[config.mk]
export PLATFORM = asap7
export DESIGN_NAME = driver_stream_bridge_mc_flat
export DESIGN_NICKNAME = d
export VERILOG_FILES = /design/src/rtl/driver_stream_bridge_mc_if.sv /design/src/rtl/driver_stream_bridge_mc.sv /design/src/flat_wrapper.sv
export SDC_FILE = /design/constraint.sdc
export NUM_CORES = 1
export LEC_CHECK = 0
export BUFFER_PORTS_ARGS = -buffer_cell BUFx2_ASAP7_75t_R
export CAP_MARGIN = 20
export CORE_MARGIN = 1
export CORE_UTILIZATION = 40
export CORNER = BC
export CTS_CLUSTER_SIZE = 14
export DETAILED_ROUTE_END_ITERATION = 10
export GPL_TIMING_DRIVEN = 0
export PLACE_DENSITY_LB_ADDON = 0.25
export SLEW_MARGIN = 5
export SYNTH_ARGS = -nofsm -noshare
export SYNTH_HDL_FRONTEND = slang
export SYNTH_SLANG_ARGS = --single-unit
[constraint.sdc]
# times in ps, capacitances in fF
create_clock -name clk -period 969 [get_ports clk]
set_clock_uncertainty 5 [all_clocks]
set_input_delay 0 -clock clk [delete_from_list [all_inputs] [get_ports clk]]
set_output_delay 0 -clock clk [all_outputs]
set_load 5 [all_outputs]
[src/rtl/driver_stream_bridge_mc_if.sv]
// Bus and sample-stream signals of the audio-out bridge.
// master = CPU/producer side, slave = bridge side.
interface driver_stream_bridge_mc_if #(
    parameter int DATA_SIZE = 24,
    parameter int NUM_CH    = 2
);
    logic                        chipselect;
    logic [1:0]                  address;
    logic                        read;
    logic                        write;
    logic [31:0]                 write_data;
    logic [31:0]                 read_data;
    logic                        source_valid;
    logic [NUM_CH*DATA_SIZE-1:0] source_data;
    logic                        source_ready;

    modport master (
        output chipselect, address, read, write, write_data, source_valid, source_data,
        input  read_data, source_ready
    );

    modport slave (
        input  chipselect, address, read, write, write_data, source_valid, source_data,
        output read_data, source_ready
    );
endinterface

[src/rtl/driver_stream_bridge_mc.sv]
// Multi-channel stream-to-bus bridge: buffers NUM_CH-sample frames in a DEPTH-frame FIFO
// and hands them to the CPU one sample per DATA read, with status/control and interrupt.
module driver_stream_bridge_mc #(
    parameter int DATA_SIZE    = 24,
    parameter int NUM_CH       = 2,
    parameter int DEPTH        = 16,
    parameter int DROP_ON_FULL = 0,
    parameter int LVL_W        = $clog2(DEPTH + 1)
) (
    input  logic                    clk,
    input  logic                    reset_n,
    driver_stream_bridge_mc_if.slave bus,
    output logic                    irq
);
    localparam int FRAME_W = NUM_CH * DATA_SIZE;
    localparam int PTR_W   = $clog2(DEPTH);
    localparam int CH_W    = (NUM_CH > 1) ? $clog2(NUM_CH) : 1;

    logic [FRAME_W-1:0]   mem [DEPTH];
    logic [PTR_W-1:0]     wr_ptr;
    logic [PTR_W-1:0]     rd_ptr;
    logic [LVL_W-1:0]     level;
    logic [CH_W-1:0]      ch_sel;
    logic                 irq_en;
    logic [15:0]          threshold;
    logic                 ovf;
    logic                 udf;
    logic                 full;
    logic                 empty;
    logic                 flush;
    logic                 wr_ctrl;
    logic                 wr_clear;
    logic                 data_rd;
    logic                 pop_word;
    logic                 pop_frame;
    logic                 push;
    logic                 drop;
    logic [DATA_SIZE-1:0] sample;
    logic [31:0]          status_word;
    logic [31:0]          ctrl_word;
    logic                 unused_write_bits;

    assign full  = (level == LVL_W'(DEPTH));
    assign empty = (level == '0);
    assign bus.source_ready = (DROP_ON_FULL != 0) ? 1'b1 : !full;

    assign wr_ctrl   = bus.chipselect && bus.write && (bus.address == 2'd2);
    assign wr_clear  = bus.chipselect && bus.write && (bus.address == 2'd3);
    assign flush     = wr_ctrl && bus.write_data[1];
    assign data_rd   = bus.chipselect && bus.read && (bus.address == 2'd0);
    assign pop_word  = data_rd && !empty;
    assign pop_frame = pop_word && (ch_sel == CH_W'(NUM_CH - 1));

    // A flush in the same cycle wins over an incoming frame, which is then simply lost.
    assign push = bus.source_valid && !full && !flush;
    assign drop = (DROP_ON_FULL != 0) && bus.source_valid && full && !flush;

    assign status_word = {3'(ch_sel), ovf, udf, irq, full, empty, 8'b0, 16'(level)};
    assign ctrl_word   = {threshold, 14'b0, 1'b0, irq_en};
    assign unused_write_bits = ^bus.write_data[15:2];

    always_comb begin
        sample = '0;
        for (int c = 0; c < NUM_CH; c++) begin
            if (ch_sel == CH_W'(c)) begin
                sample = mem[rd_ptr][c*DATA_SIZE +: DATA_SIZE];
            end
        end
    end

    always_ff @(posedge clk) begin
        if (push) begin
            mem[wr_ptr] <= bus.source_data;
        end
    end

    always_ff @(posedge clk or negedge reset_n) begin
        if (!reset_n) begin
            wr_ptr <= '0;
            rd_ptr <= '0;
            level  <= '0;
            ch_sel <= '0;
        end else if (flush) begin
            wr_ptr <= '0;
            rd_ptr <= '0;
            level  <= '0;
            ch_sel <= '0;
        end else begin
            if (push) begin
                wr_ptr <= (wr_ptr == PTR_W'(DEPTH - 1)) ? '0 : wr_ptr + 1'b1;
            end
            if (pop_frame) begin
                rd_ptr <= (rd_ptr == PTR_W'(DEPTH - 1)) ? '0 : rd_ptr + 1'b1;
            end
            if (pop_word) begin
                ch_sel <= pop_frame ? '0 : ch_sel + 1'b1;
            end
            if (push && !pop_frame) begin
                level <= level + 1'b1;
            end else if (!push && pop_frame) begin
                level <= level - 1'b1;
            end
        end
    end

    // Sticky flags: a new drop or underflow wins over a same-cycle clear.
    always_ff @(posedge clk or negedge reset_n) begin
        if (!reset_n) begin
            irq_en        <= 1'b0;
            threshold     <= '0;
            ovf           <= 1'b0;
            udf           <= 1'b0;
            bus.read_data <= '0;
            irq           <= 1'b0;
        end else begin
            if (wr_ctrl) begin
                irq_en    <= bus.write_data[0];
                threshold <= bus.write_data[31:16];
            end
            if (wr_clear && bus.write_data[0]) begin
                ovf <= 1'b0;
            end
            if (drop) begin
                ovf <= 1'b1;
            end
            if (wr_clear && bus.write_data[1]) begin
                udf <= 1'b0;
            end
            if (data_rd && empty) begin
                udf <= 1'b1;
            end
            if (bus.chipselect && bus.read) begin
                case (bus.address)
                    2'd0:    bus.read_data <= empty ? 32'd0 : 32'(sample);
                    2'd1:    bus.read_data <= status_word;
                    2'd2:    bus.read_data <= ctrl_word;
                    default: bus.read_data <= 32'd0;
                endcase
            end
            irq <= irq_en && (((threshold != 16'd0) && (32'(level) >= 32'(threshold))) || ovf);
        end
    end
endmodule
[src/flat_wrapper.sv]
// flat-port wrapper written by rule: the top's interface ports become plain ports
module driver_stream_bridge_mc_flat 
#(
    parameter int DATA_SIZE    = 24,
    parameter int NUM_CH       = 2,
    parameter int DEPTH        = 16,
    parameter int DROP_ON_FULL = 0,
    parameter int LVL_W        = $clog2(DEPTH + 1)
)
  (clk, reset_n, irq, bus_chipselect, bus_address, bus_read, bus_write, bus_write_data, bus_source_valid, bus_source_data, bus_read_data, bus_source_ready);
  driver_stream_bridge_mc_if #(.DATA_SIZE(DATA_SIZE), .NUM_CH(NUM_CH)) bus_i ();
  input  logic clk;
  input  logic reset_n;
  output logic irq;
  input wire logic [$bits(bus_i.chipselect)-1:0] bus_chipselect;
  input wire logic [$bits(bus_i.address)-1:0] bus_address;
  input wire logic [$bits(bus_i.read)-1:0] bus_read;
  input wire logic [$bits(bus_i.write)-1:0] bus_write;
  input wire logic [$bits(bus_i.write_data)-1:0] bus_write_data;
  input wire logic [$bits(bus_i.source_valid)-1:0] bus_source_valid;
  input wire logic [$bits(bus_i.source_data)-1:0] bus_source_data;
  output wire logic [$bits(bus_i.read_data)-1:0] bus_read_data;
  output wire logic [$bits(bus_i.source_ready)-1:0] bus_source_ready;
  assign bus_i.chipselect = bus_chipselect;
  assign bus_i.address = bus_address;
  assign bus_i.read = bus_read;
  assign bus_i.write = bus_write;
  assign bus_i.write_data = bus_write_data;
  assign bus_i.source_valid = bus_source_valid;
  assign bus_i.source_data = bus_source_data;
  assign bus_read_data = bus_i.read_data;
  assign bus_source_ready = bus_i.source_ready;
  driver_stream_bridge_mc #(.DATA_SIZE(DATA_SIZE), .NUM_CH(NUM_CH), .DEPTH(DEPTH), .DROP_ON_FULL(DROP_ON_FULL), .LVL_W(LVL_W)) u_core (.clk(clk), .reset_n(reset_n), .bus(bus_i), .irq(irq));
endmodule
## Word-level counts from Yosys, hierarchy flattened

Memory sizes are Yosys's and may differ from the RTL's.
Cells that the tools add are included.

- Register bits after elaboration: 65
- RAM bits: 768
- Input bits: 88
- Output and inout port bits: 34
- Word-level logic and storage cells: 70
- Memories: 1

- $add $sub $neg: 5
- $lt $le $gt $ge: 1
- Equal/unequal tests: 6
- Muxes and demuxes: 19
- Reduce and logical (&&, ||, !) cells: 29

Memories:

| name | words | width | rd ports | clocked after memory_dff | write ports | RTL line | text |
|---|---|---|---|---|---|---|---|
| u_core.mem | 16 | 48 | 1 | 0 | 1 | driver_stream_bridge_mc.sv:19 | `logic [FRAME_W-1:0] mem [DEPTH];` |

Operators by type and width:

| cell | count |
|---|---|
| $pmux 32 s3 | 1 |
| $mux 24 | 2 |
| $mux 4 | 6 |
| $ge 5x16->1 | 1 |
| $logic_and 1x1->1 | 16 |
| $reduce_bool 16->1 | 1 |
| $mux 5 | 3 |
| $add 4x1->4 const B | 2 |
| $eq 4x4->1 const B | 2 |
| $reduce_bool 2->1 | 4 |
| $mux 1 | 7 |
| $add 5x1->5 const B | 1 |
| $eq 5x5->1 const B | 1 |
| $logic_not 1->1 | 5 |
| $logic_not 5->1 | 1 |
| $sub 5x1->5 const B | 1 |
| $eq 2x2->1 const B | 2 |
| $reduce_bool 3->1 | 1 |
| $eq 2x1->1 const B | 1 |
| $logic_not 2->1 | 1 |
| $add 1x1->1 const B | 1 |

## Logic depth before layout (Yosys ltp)

Gate-level depths: netlist of the first run.

- Depth in word-level cells: 10
- Mapped depth: 14
- Gate-level depth less buffers: 12

## Worst setup path after synthesis of the first run

Ideal clock, no wire load.

- Path type: flip-flop to flip-flop
- From: register u_core.level[2]
- To: register u_core.level[3]
- Library setup time: 14.6 ps
- Arrival: 309.6 ps
- Required time: 949.4 ps
- Slack: 639.7 ps
- Stages on the path, launching flop included: 14
- Buffers on the path: 1
- Clock period less this slack: 329.3 ps
- Cells stage by stage: DFFASRHQNx1 > AND5x1 > OR4x1 > BUFx2 > OR2x2 > AND2x2 > INVx1 > FAx1 > FAx1 > INVx1 > AND3x1 > AO21x1 > XNOR2x2 > AND2x2

- Cells in the longest elaborated chain, start to end: 8

Ends and longest elaborated chain:

| element | RTL line | text |
|---|---|---|
| from (decl) | driver_stream_bridge_mc.sv:22 | `logic [LVL_W-1:0] level;` |
| from (signal assigned) | driver_stream_bridge_mc.sv:99 | `level <= level + 1'b1;` |
| from (signal assigned) | driver_stream_bridge_mc.sv:101 | `level <= level - 1'b1;` |
| branches (longest 8 deep; another with $sub 5x1->5) | n/a |  |

Parallel ways; which one is timed is not known. The select of a mux whose other input is x is not followed.
A chain may end at the register's enable or synchronous reset.

## Final worst setup path of the first run

Ends and elaborated chain as after synthesis.

==> metrics.md, run 1 <==
| Metric | Value |
|---|---|
| Outcome | `finished clean` |
| Final count of hold timing violations | `0` |
| Core Footprint | `1392 sq um` |
| Critical setup path kind | `reg2reg` |
| Area fraction of the dominant cell type after synthesis | `0.4002` |
| Hold Crit Depth | `8` |
| Die area | `approximately 1600 sq um` |
| Count of H-tree levels built during CTS | `3` |
| Clock-pin transition on the worst setup and hold timing paths | `between 10 and 15 ps` |
| Post-layout min period | `about 360 ps` |
| Final WL | `~21000 um` |
| MaxCap Viol Count | `0` |
| Post-CTS setup buffer count | `0` |
| Post-synthesis sequential area ratio | `0.4443` |
| Compound-Gate Fraction of Synth Area | `0.2480` |
| Via count of the routed design | `approximately 47000` |
| Adder-Cell Fraction of Synth Area | `0.001433` |
| Port Buffers | `106` |
| Root cell of the clock tree | `BUFx8_ASAP7_75t_R` |
| R2R depth | `13` |
| Worst Max-Slew Pin Slew | `approximately 240 ps` |
| Launching element type of the critical path | `flip-flop` |
| Clock buffer count from CTS | `69` |
| Routed wire length on M4 | `around 3500 um` |
| Largest cells by area after synthesis | `DFFHQNx1_ASAP7_75t_R 40%, AO21x1_ASAP7_75t_R 14%, NOR2x1_ASAP7_75t_R 12%` |
| Synthesized area | `roughly 560 sq um` |
| Layout-stage area growth over the synthesis result | `15.08%` |
| Antenna viol nets, final | `0` |
| Weighted congestion reported at the end of routability-driven placement | `roughly 0.69` |
| Final layout net count | `5220` |
| Highest routing layer actually used | `M7` |
| GR Overflow Total | `0` |
| Maximum VDD drop | `roughly 0.0037 V` |
| Overall fraction of global-route tracks in use | `0.1573` |
| Wire length of the first global-routing pass | `approximately 28000 um` |
| CTS tree | `built` |
| Post-Syn Instances | `about 4300` |
| Final-layout setup total negative slack | `0 ps` |
| M2 Wirelength | `7275 um` |
| Main flop type after synthesis | `DFFHQNx1_ASAP7_75t_R` |
| Iteration-0 DRC Markers | `~1200` |
| Starting utilization of the core area | `0.4019` |
| Share of the cycle needed by the critical path after routing | `0.3728` |
| Tightest hold margin | `roughly 7.9 ps` |
| Achievable clock frequency | `roughly 2800 MHz` |
| Share of layout cells above drive strength 1 | `0.3372` |
| Pin count of the biggest net entering global routing | `66` |
| Leading post-synthesis cells by instance count | `900 x AO21x1_ASAP7_75t_R, 792 x NOR2x1_ASAP7_75t_R, 768 x DFFHQNx1_ASAP7_75t_R, 276 x INVx1_ASAP7_75t_R, 258 x OA211x2_ASAP7_75t_R` |
| Data required, critical path | `~1000 ps` |
| Sinks on Clock Net | `~830` |
| Worst Hold Class | `in2reg` |
| Count leader, synth | `AO21x1_ASAP7_75t_R` |
| Lkg Pwr | `about 0.39 uW` |
| Horizontal die dimension | `between 30 and 40 um` |
| Peak fanout along the critical path | `8` |
| Number of flip-flops and latches in the synthesized netlist | `833` |
| Number of placement rows | `138` |
| Number of remaining DRC errors | `0` |
| Routed M3 length | `roughly 9600 um` |
| CP arrival | `about 420 ps` |
| Ys Warns | `1` |
| Final Util | `0.4625` |
| Async SR Flop Fraction | `0.07803` |
| Y dimension of the die | `between 30 and 40 um` |
| Average footprint of a synthesized cell | `approximately 0.13 sq um` |
| HPWL after DPL | `about 15000 um` |
| Number of slew-limit violations in the final report | `0` |
| Number of iterations in the first detailed-routing pass | `4` |
| Top-level I/O count | `122` |
| Detail-routed net length per standard cell | `3.865 um` |
| Worst-case clock buffer depth | `3` |
| Detail-routed via count per cell | `around 8.5` |
| Crit. End Element | `flip-flop` |
| Antenna cells | `0` |
| Setup repair after global routing missed its margin | `false` |
| Clock Latency Late Sink | `83 ps` |
| Share of the synthesized netlist area taken by xor and xnor gates | `0.001720` |
| Ratio of total power to cell area | `12350 nW/um^2` |
| Cell type with the largest total area after synthesis | `DFFHQNx1_ASAP7_75t_R` |
| Simple-gate share of the synthesized area | `0.2233` |
| Number of setup violations in the final report | `0` |
| Vias in the first global route | `about 38000` |
| Main combinational cell family by area after synthesis | `compound AO/OA/AOI/OAI gates` |
| Post-synth cell types | `44` |
| Relative slew slack | `0.2615` |
what timing repair did:
action,4_1_cts,5_1_grt
hold buffers,553,1
resized for setup,0,0
hold endpoints to repair,897,4
endpoints found under the setup margin,0,0
cell usage in the layout (no fill, tap or decap), drive strengths merged, types with 6 or more instances in the layout:
cell / count
BUF: 1127
AO21: 981
NOR2: 803
DFFHQN: 768
INV: 282
OA211: 258
NAND2: 236
AND2: 138
OR3: 112
DFFASRHQN: 65
TIEHI: 65
AND3: 47
OR2: 46
OA21: 43
OAI21: 34
AO22: 33
AO221: 23
OR4: 13
AOI21: 12
AND4: 11
OAI22: 8
XNOR2: 6
area by class of cell:
type,instances,area [sq um]
Buffer,386,33.23
Inverter,278,12.22
Tap cell,346,10.09
Sequential cell,833,248.6
Timing Repair Buffer,660,48.11
Tie cell,65,2.843
Clock buffer,81,22.44
Multi-Input combinational cell,2837,265.5
Clock inverter,5,0.9185
Fill cell,7126,748.4
power breakdown:
group,internal [uW],switching (uW),total (uW)
sequential,2540,525,3060
combinational,1920,1800,3720
clock,652,520,1170
sequential cells by signal (all words and copies together), names as in the netlist:
| name | count |
|---|---|
| u_core.level | 5 |
| u_core.bus.read_data | 32 |
| u_core.mem | 768 |
| u_core.threshold | 16 |
| u_core.wr_ptr | 4 |
| u_core.udf | 1 |
| u_core.rd_ptr | 4 |
| u_core.ch_sel | 1 |
| u_core.irq | 1 |
| u_core.irq_en | 1 |
cells by family (layout without fill, tap and decap cells):
group | count (synthesis) | count (layout)
AO/OA/AOI/OAI | 1413 | 1413
other | 1 | 65
adder cells (fa/ha/maj) | 5 | 5
XOR/XNOR | 6 | 6
buffers and inverters | 664 | 1410
flip-flops | 833 | 833
AND/OR/NAND/NOR | 1413 | 1413
per-stage QoR:
stage	worst slack [ps]	instances	power (uW)	instance area, sq um
CTS	610.3	5490	7859	643.8
finish	607.7	5491	7954	643.9
global placement	615.7	4851	6591	580.2
detailed placement	615.5	4851	6606	580.2
floorplan	639.7	4399	5938	562.4
global route	599.7	5491	8091	643.9
path summary, 6_finish.rpt:
path                                     startpoint  slack (ps)                  endpoint
max                                 u_core.level[2]         608           u_core.level[3]
min                             bus_source_data[24]           8        u_core.mem[11][24]
max reg2reg                         u_core.level[2]         608           u_core.level[3]
min reg2reg                u_core.bus.read_data[28]          35  u_core.bus.read_data[28]
max in group asynchronous                   reset_n         894          u_core.rd_ptr[3]
min in group asynchronous                   reset_n           8       u_core.threshold[0]
per-layer routing:
layer  track usage  up-vias
M7               0        -
M6               0        4
M5         0.04028       42
M4         0.07812      512
M3          0.3033     4331
M2          0.3518    25900
M1               -    15900
worst max-delay path: stages (launching register included):
cell,delay (ps)
DFFASRHQNx1_ASAP7_75t_R,60
AND5x1_ASAP7_75t_R,34
OR4x1_ASAP7_75t_R,27
BUFx2_ASAP7_75t_R,25
OR2x2_ASAP7_75t_R,27
AND2x2_ASAP7_75t_R,23
INVx1_ASAP7_75t_R,12
FAx1_ASAP7_75t_R,27
FAx1_ASAP7_75t_R,30
INVx1_ASAP7_75t_R,9
AND3x1_ASAP7_75t_R,12
AO21x1_ASAP7_75t_R,16
XNOR2x2_ASAP7_75t_R,20
AND2x2_ASAP7_75t_R,14
(Power assumes the default switching activity.)
==> run 2, diff against run 1 <==
clock period = 335 ps   (was 969 ps; I/O delays follow)
==> run 2 against run 1 <==
  * The run now ends with setup timing unresolved
  * Register-to-register slack lost 610 ps
  * Clock power increased to 2.9 times the previous value
  * Sequential power rose to 2.9 times the previous value
  * Die area unchanged
  * Non-clock buffer count is 12 lower
  * Combinational power rose to 2.9 times the previous value
  * Maximum frequency grew 6.5%
  * Largest cell class unchanged
  * Routed wire length about the same
==> metrics.md, run 2 (synthesized netlist as in run 1, its figures left out) <==
| Metric | Value |
|---|---|
| Final-layout setup total negative slack | `-9.601 ps (was 0 ps)` |
| Detail-routed via count per cell | `8.516 (was 8.502)` |
| Critical path's largest stage delay | `43 ps (was 60 ps)` |
| Number of remaining DRC errors | `0 (unchanged)` |
| Critical path's most frequent cell | `BUFx2_ASAP7_75t_R` |
| Top library cells by usage in the layout, fill and taps aside | `901 x BUFx2_ASAP7_75t_R, 900 x AO21x1_ASAP7_75t_R, 792 x NOR2x1_ASAP7_75t_R (was 920 x BUFx2_ASAP7_75t_R, 900 x AO21x1_ASAP7_75t_R, 792 x NOR2x1_ASAP7_75t_R)` |
| Regs by FF count | `u_core.mem x768, u_core.bus.read_data x32, u_core.threshold x16 (unchanged)` |
| Sinks on Clock Net | `833 (unchanged)` |
| Weighted congestion reported at the end of routability-driven placement | `0.6858 (unchanged)` |
| Clock-pin transition on the worst setup and hold timing paths | `12 ps (was 11 ps)` |
| Number of iterations in the first detailed-routing pass | `4 (unchanged)` |
| Horizontal die dimension | `39.40 um (unchanged)` |
| Worst-case clock buffer depth | `3 (unchanged)` |
| Lkg Pwr | `0.3886 uW (was 0.3889 uW)` |
| Crit. End Element | `flip-flop (unchanged)` |
| Overall fraction of global-route tracks in use | `0.1573 (about the same)` |
| Vias in the first global route | `37730 (was 37760)` |
| Achievable clock frequency | `2947 MHz (was 2768 MHz)` |
| Wire length of the first global-routing pass | `28110 um (was 28100 um)` |
| Launching element type of the critical path | `flip-flop (unchanged)` |
| Final Util | `0.4619 (was 0.4625)` |
| GR Overflow Total | `0 (unchanged)` |
| Fillers | `7133 (was 7126)` |
| Layout-stage area growth over the synthesis result | `14.94% (was 15.08%)` |
| Ratio of total power to cell area | `35740 nW/um^2 (was 12350 nW/um^2)` |
| Pin count of the biggest net entering global routing | `66 (unchanged)` |
| Via count of the routed design | `46660 (was 46690)` |
| Routed M3 length | `9617 um (was 9606 um)` |
| MaxCap Viol Count | `0 (unchanged)` |
| Count of H-tree levels built during CTS | `3 (unchanged)` |
| Relative slew slack | `0.2347 (was 0.2615)` |
| Outcome | `finished, violations left (was finished clean)` |
| Starting utilization of the core area | `0.4019 (unchanged)` |
| Final layout net count | `5208 (was 5220)` |
| Clock Latency Late Sink | `82 ps (was 83 ps)` |
| Routed wire length on M4 | `3506 um (was 3483 um)` |
| CP arrival | `396 ps (was 422 ps)` |
| Post-layout min period | `339.3 ps (was 361.3 ps)` |
| CTS tree | `built (unchanged)` |
| Setup WS post-layout | `-4.276 ps (was 607.7 ps)` |
| Share of the cycle needed by the critical path after routing | `1.013 (was 0.3728)` |
| Die area | `1552 sq um (unchanged)` |
| Detail-routed net length per standard cell | `3.873 um (was 3.865 um)` |
| HPWL after DPL | `14550 um (unchanged)` |
| Worst Hold Class | `in2async (was in2reg)` |
| Peak fanout along the critical path | `10 (was 8)` |
| Iteration-0 DRC Markers | `1109 (was 1199)` |
| Leading cell type in the layout, fill and taps excluded | `BUFx2_ASAP7_75t_R (unchanged)` |
| Top-level I/O count | `122 (unchanged)` |
| Number of placement rows | `138 (unchanged)` |
| Highest routing layer actually used | `M7 (unchanged)` |
| Crit-path cells | `BUFx3 -> BUFx2 -> BUFx2 -> BUFx2 -> OA211x2 -> OR3x1 -> AOI211x1 -> OR4x1 -> NAND2x1 (was AND5x1 -> OR4x1 -> BUFx2 -> OR2x2 -> AND2x2 -> INVx1 -> FAx1 -> FAx1 -> INVx1 -> AND3x1 -> AO21x1 -> XNOR2x2 -> AND2x2)` |
| Reg with most FFs | `u_core.mem (unchanged)` |
| Clock buffer count from CTS | `69 (unchanged)` |
| Setup repair after global routing missed its margin | `false (unchanged)` |
| Worst Max-Slew Pin Slew | `244.9 ps (was 236.3 ps)` |
| Core Footprint | `1392 sq um (unchanged)` |
| Maximum VDD drop | `0.01078 V (was 0.003718 V)` |
| Port Buffers | `106 (unchanged)` |
| Final WL | `21220 um (about the same)` |
| Cell with the largest stage delay on the worst path | `BUFx2_ASAP7_75t_R (was DFFASRHQNx1_ASAP7_75t_R)` |
| Number of setup violations in the final report | `3 (was 0)` |
| Cell family with the largest share of critical-path delay | `buffers and inverters (was simple AND/OR/NAND/NOR gates)` |
| Number of slew-limit violations in the final report | `0 (unchanged)` |
| Antenna viol nets, final | `0 (unchanged)` |
| Final count of hold timing violations | `0 (unchanged)` |
| Critical setup path kind | `reg2reg (unchanged)` |
| Root cell of the clock tree | `BUFx8_ASAP7_75t_R (unchanged)` |
| Y dimension of the die | `39.40 um (unchanged)` |
| Antenna cells | `0 (unchanged)` |
| Violations in the final reports | `setup timing` |
| Share of layout cells above drive strength 1 | `0.3357 (was 0.3372)` |
| Max reg flops | `768 (unchanged)` |
| WP buf/inv | `4 (was 3)` |
| Data required, critical path | `392 ps (was 1029 ps)` |
| M2 Wirelength | `7255 um (was 7275 um)` |
[run 2: repair_timing]
action                                  4_1_cts  5_1_grt
setup buffers                                 6        0
resized for setup                             0        1
endpoints found under the hold margin       897        4
pin swaps                                     1        2
hold buffers                                535        1
endpoints found under the setup margin        2        2
[run 2: layout make-up]
cell class | count | area [sq um] | area share
Clock buffer | 81 | 22.44 | 0.03489
Buffer | 386 | 33.24 | 0.05169
Sequential cell | 833 | 248.6 | 0.3865
Clock inverter | 5 | 0.9185 | 0.001428
Multi-Input combinational cell | 2837 | 265.5 | 0.4128
Tie cell | 65 | 2.843 | 0.004421
Inverter | 278 | 12.22 | 0.01900
Timing Repair Buffer | 648 | 47.33 | 0.07359
Tap cell | 346 | 10.09 | 0.01569
[run 2: path summary, 6_finish.rpt]
| kind | startpoint | to | slack [ps] | cells after the start |
|---|---|---|---|---|
| hold / removal | reset_n | u_core.level[2] | 6 | 6 |
| max in group asynchronous | reset_n | u_core.bus.read_data[19] | 258 | 6 |
| hold reg to reg | u_core.bus.read_data[28] | u_core.bus.read_data[28] | 35 | 1 |
| setup / recovery | u_core.rd_ptr[0] | u_core.bus.read_data[18] | -4 | 9 |
| min in group clk | bus_source_data[24] | u_core.mem[13][24] | 8 | 8 |
| setup reg to reg | u_core.rd_ptr[0] | u_core.bus.read_data[18] | -4 | 9 |
[run 2: per-stage QoR]
step / instances / worst slack, ps / hold slack, ps / total power, uW / instance area, sq um
after floorplan: 4399 / 5.732 / -21.90 / 17170 / 562.4
after global placement: 4851 / -18.34 / 10.01 / 19060 / 580.2
after detailed placement: 4851 / -18.51 / 10.06 / 19110 / 580.2
after CTS: 5478 / 0.2784 / 0.2362 / 22710 / 643.1
after global routing: 5479 / 0.6530 / 4.343 / 23380 / 643.1
final: 5479 / -4.276 / 5.567 / 22990 / 643.1
[run 2: layer usage]
metal	vias to the layer above	global-route usage
M2	25830	0.3519
M6	4	0
M1	15880	-
M5	34	0.04028
M4	496	0.07788
M3	4423	0.3036
M7	-	0
[run 2: power breakdown]
part / total [uW] / switching (uW) / internal (uW)
clock: 3390 / 1500 / 1890
sequential: 8840 / 1500 / 7340
combinational: 10800 / 5230 / 5520
[run 2: tightest hold or removal path, delay by kind of cell]
family / cells / cell delay, ps
buffers and inverters: 6 / 123
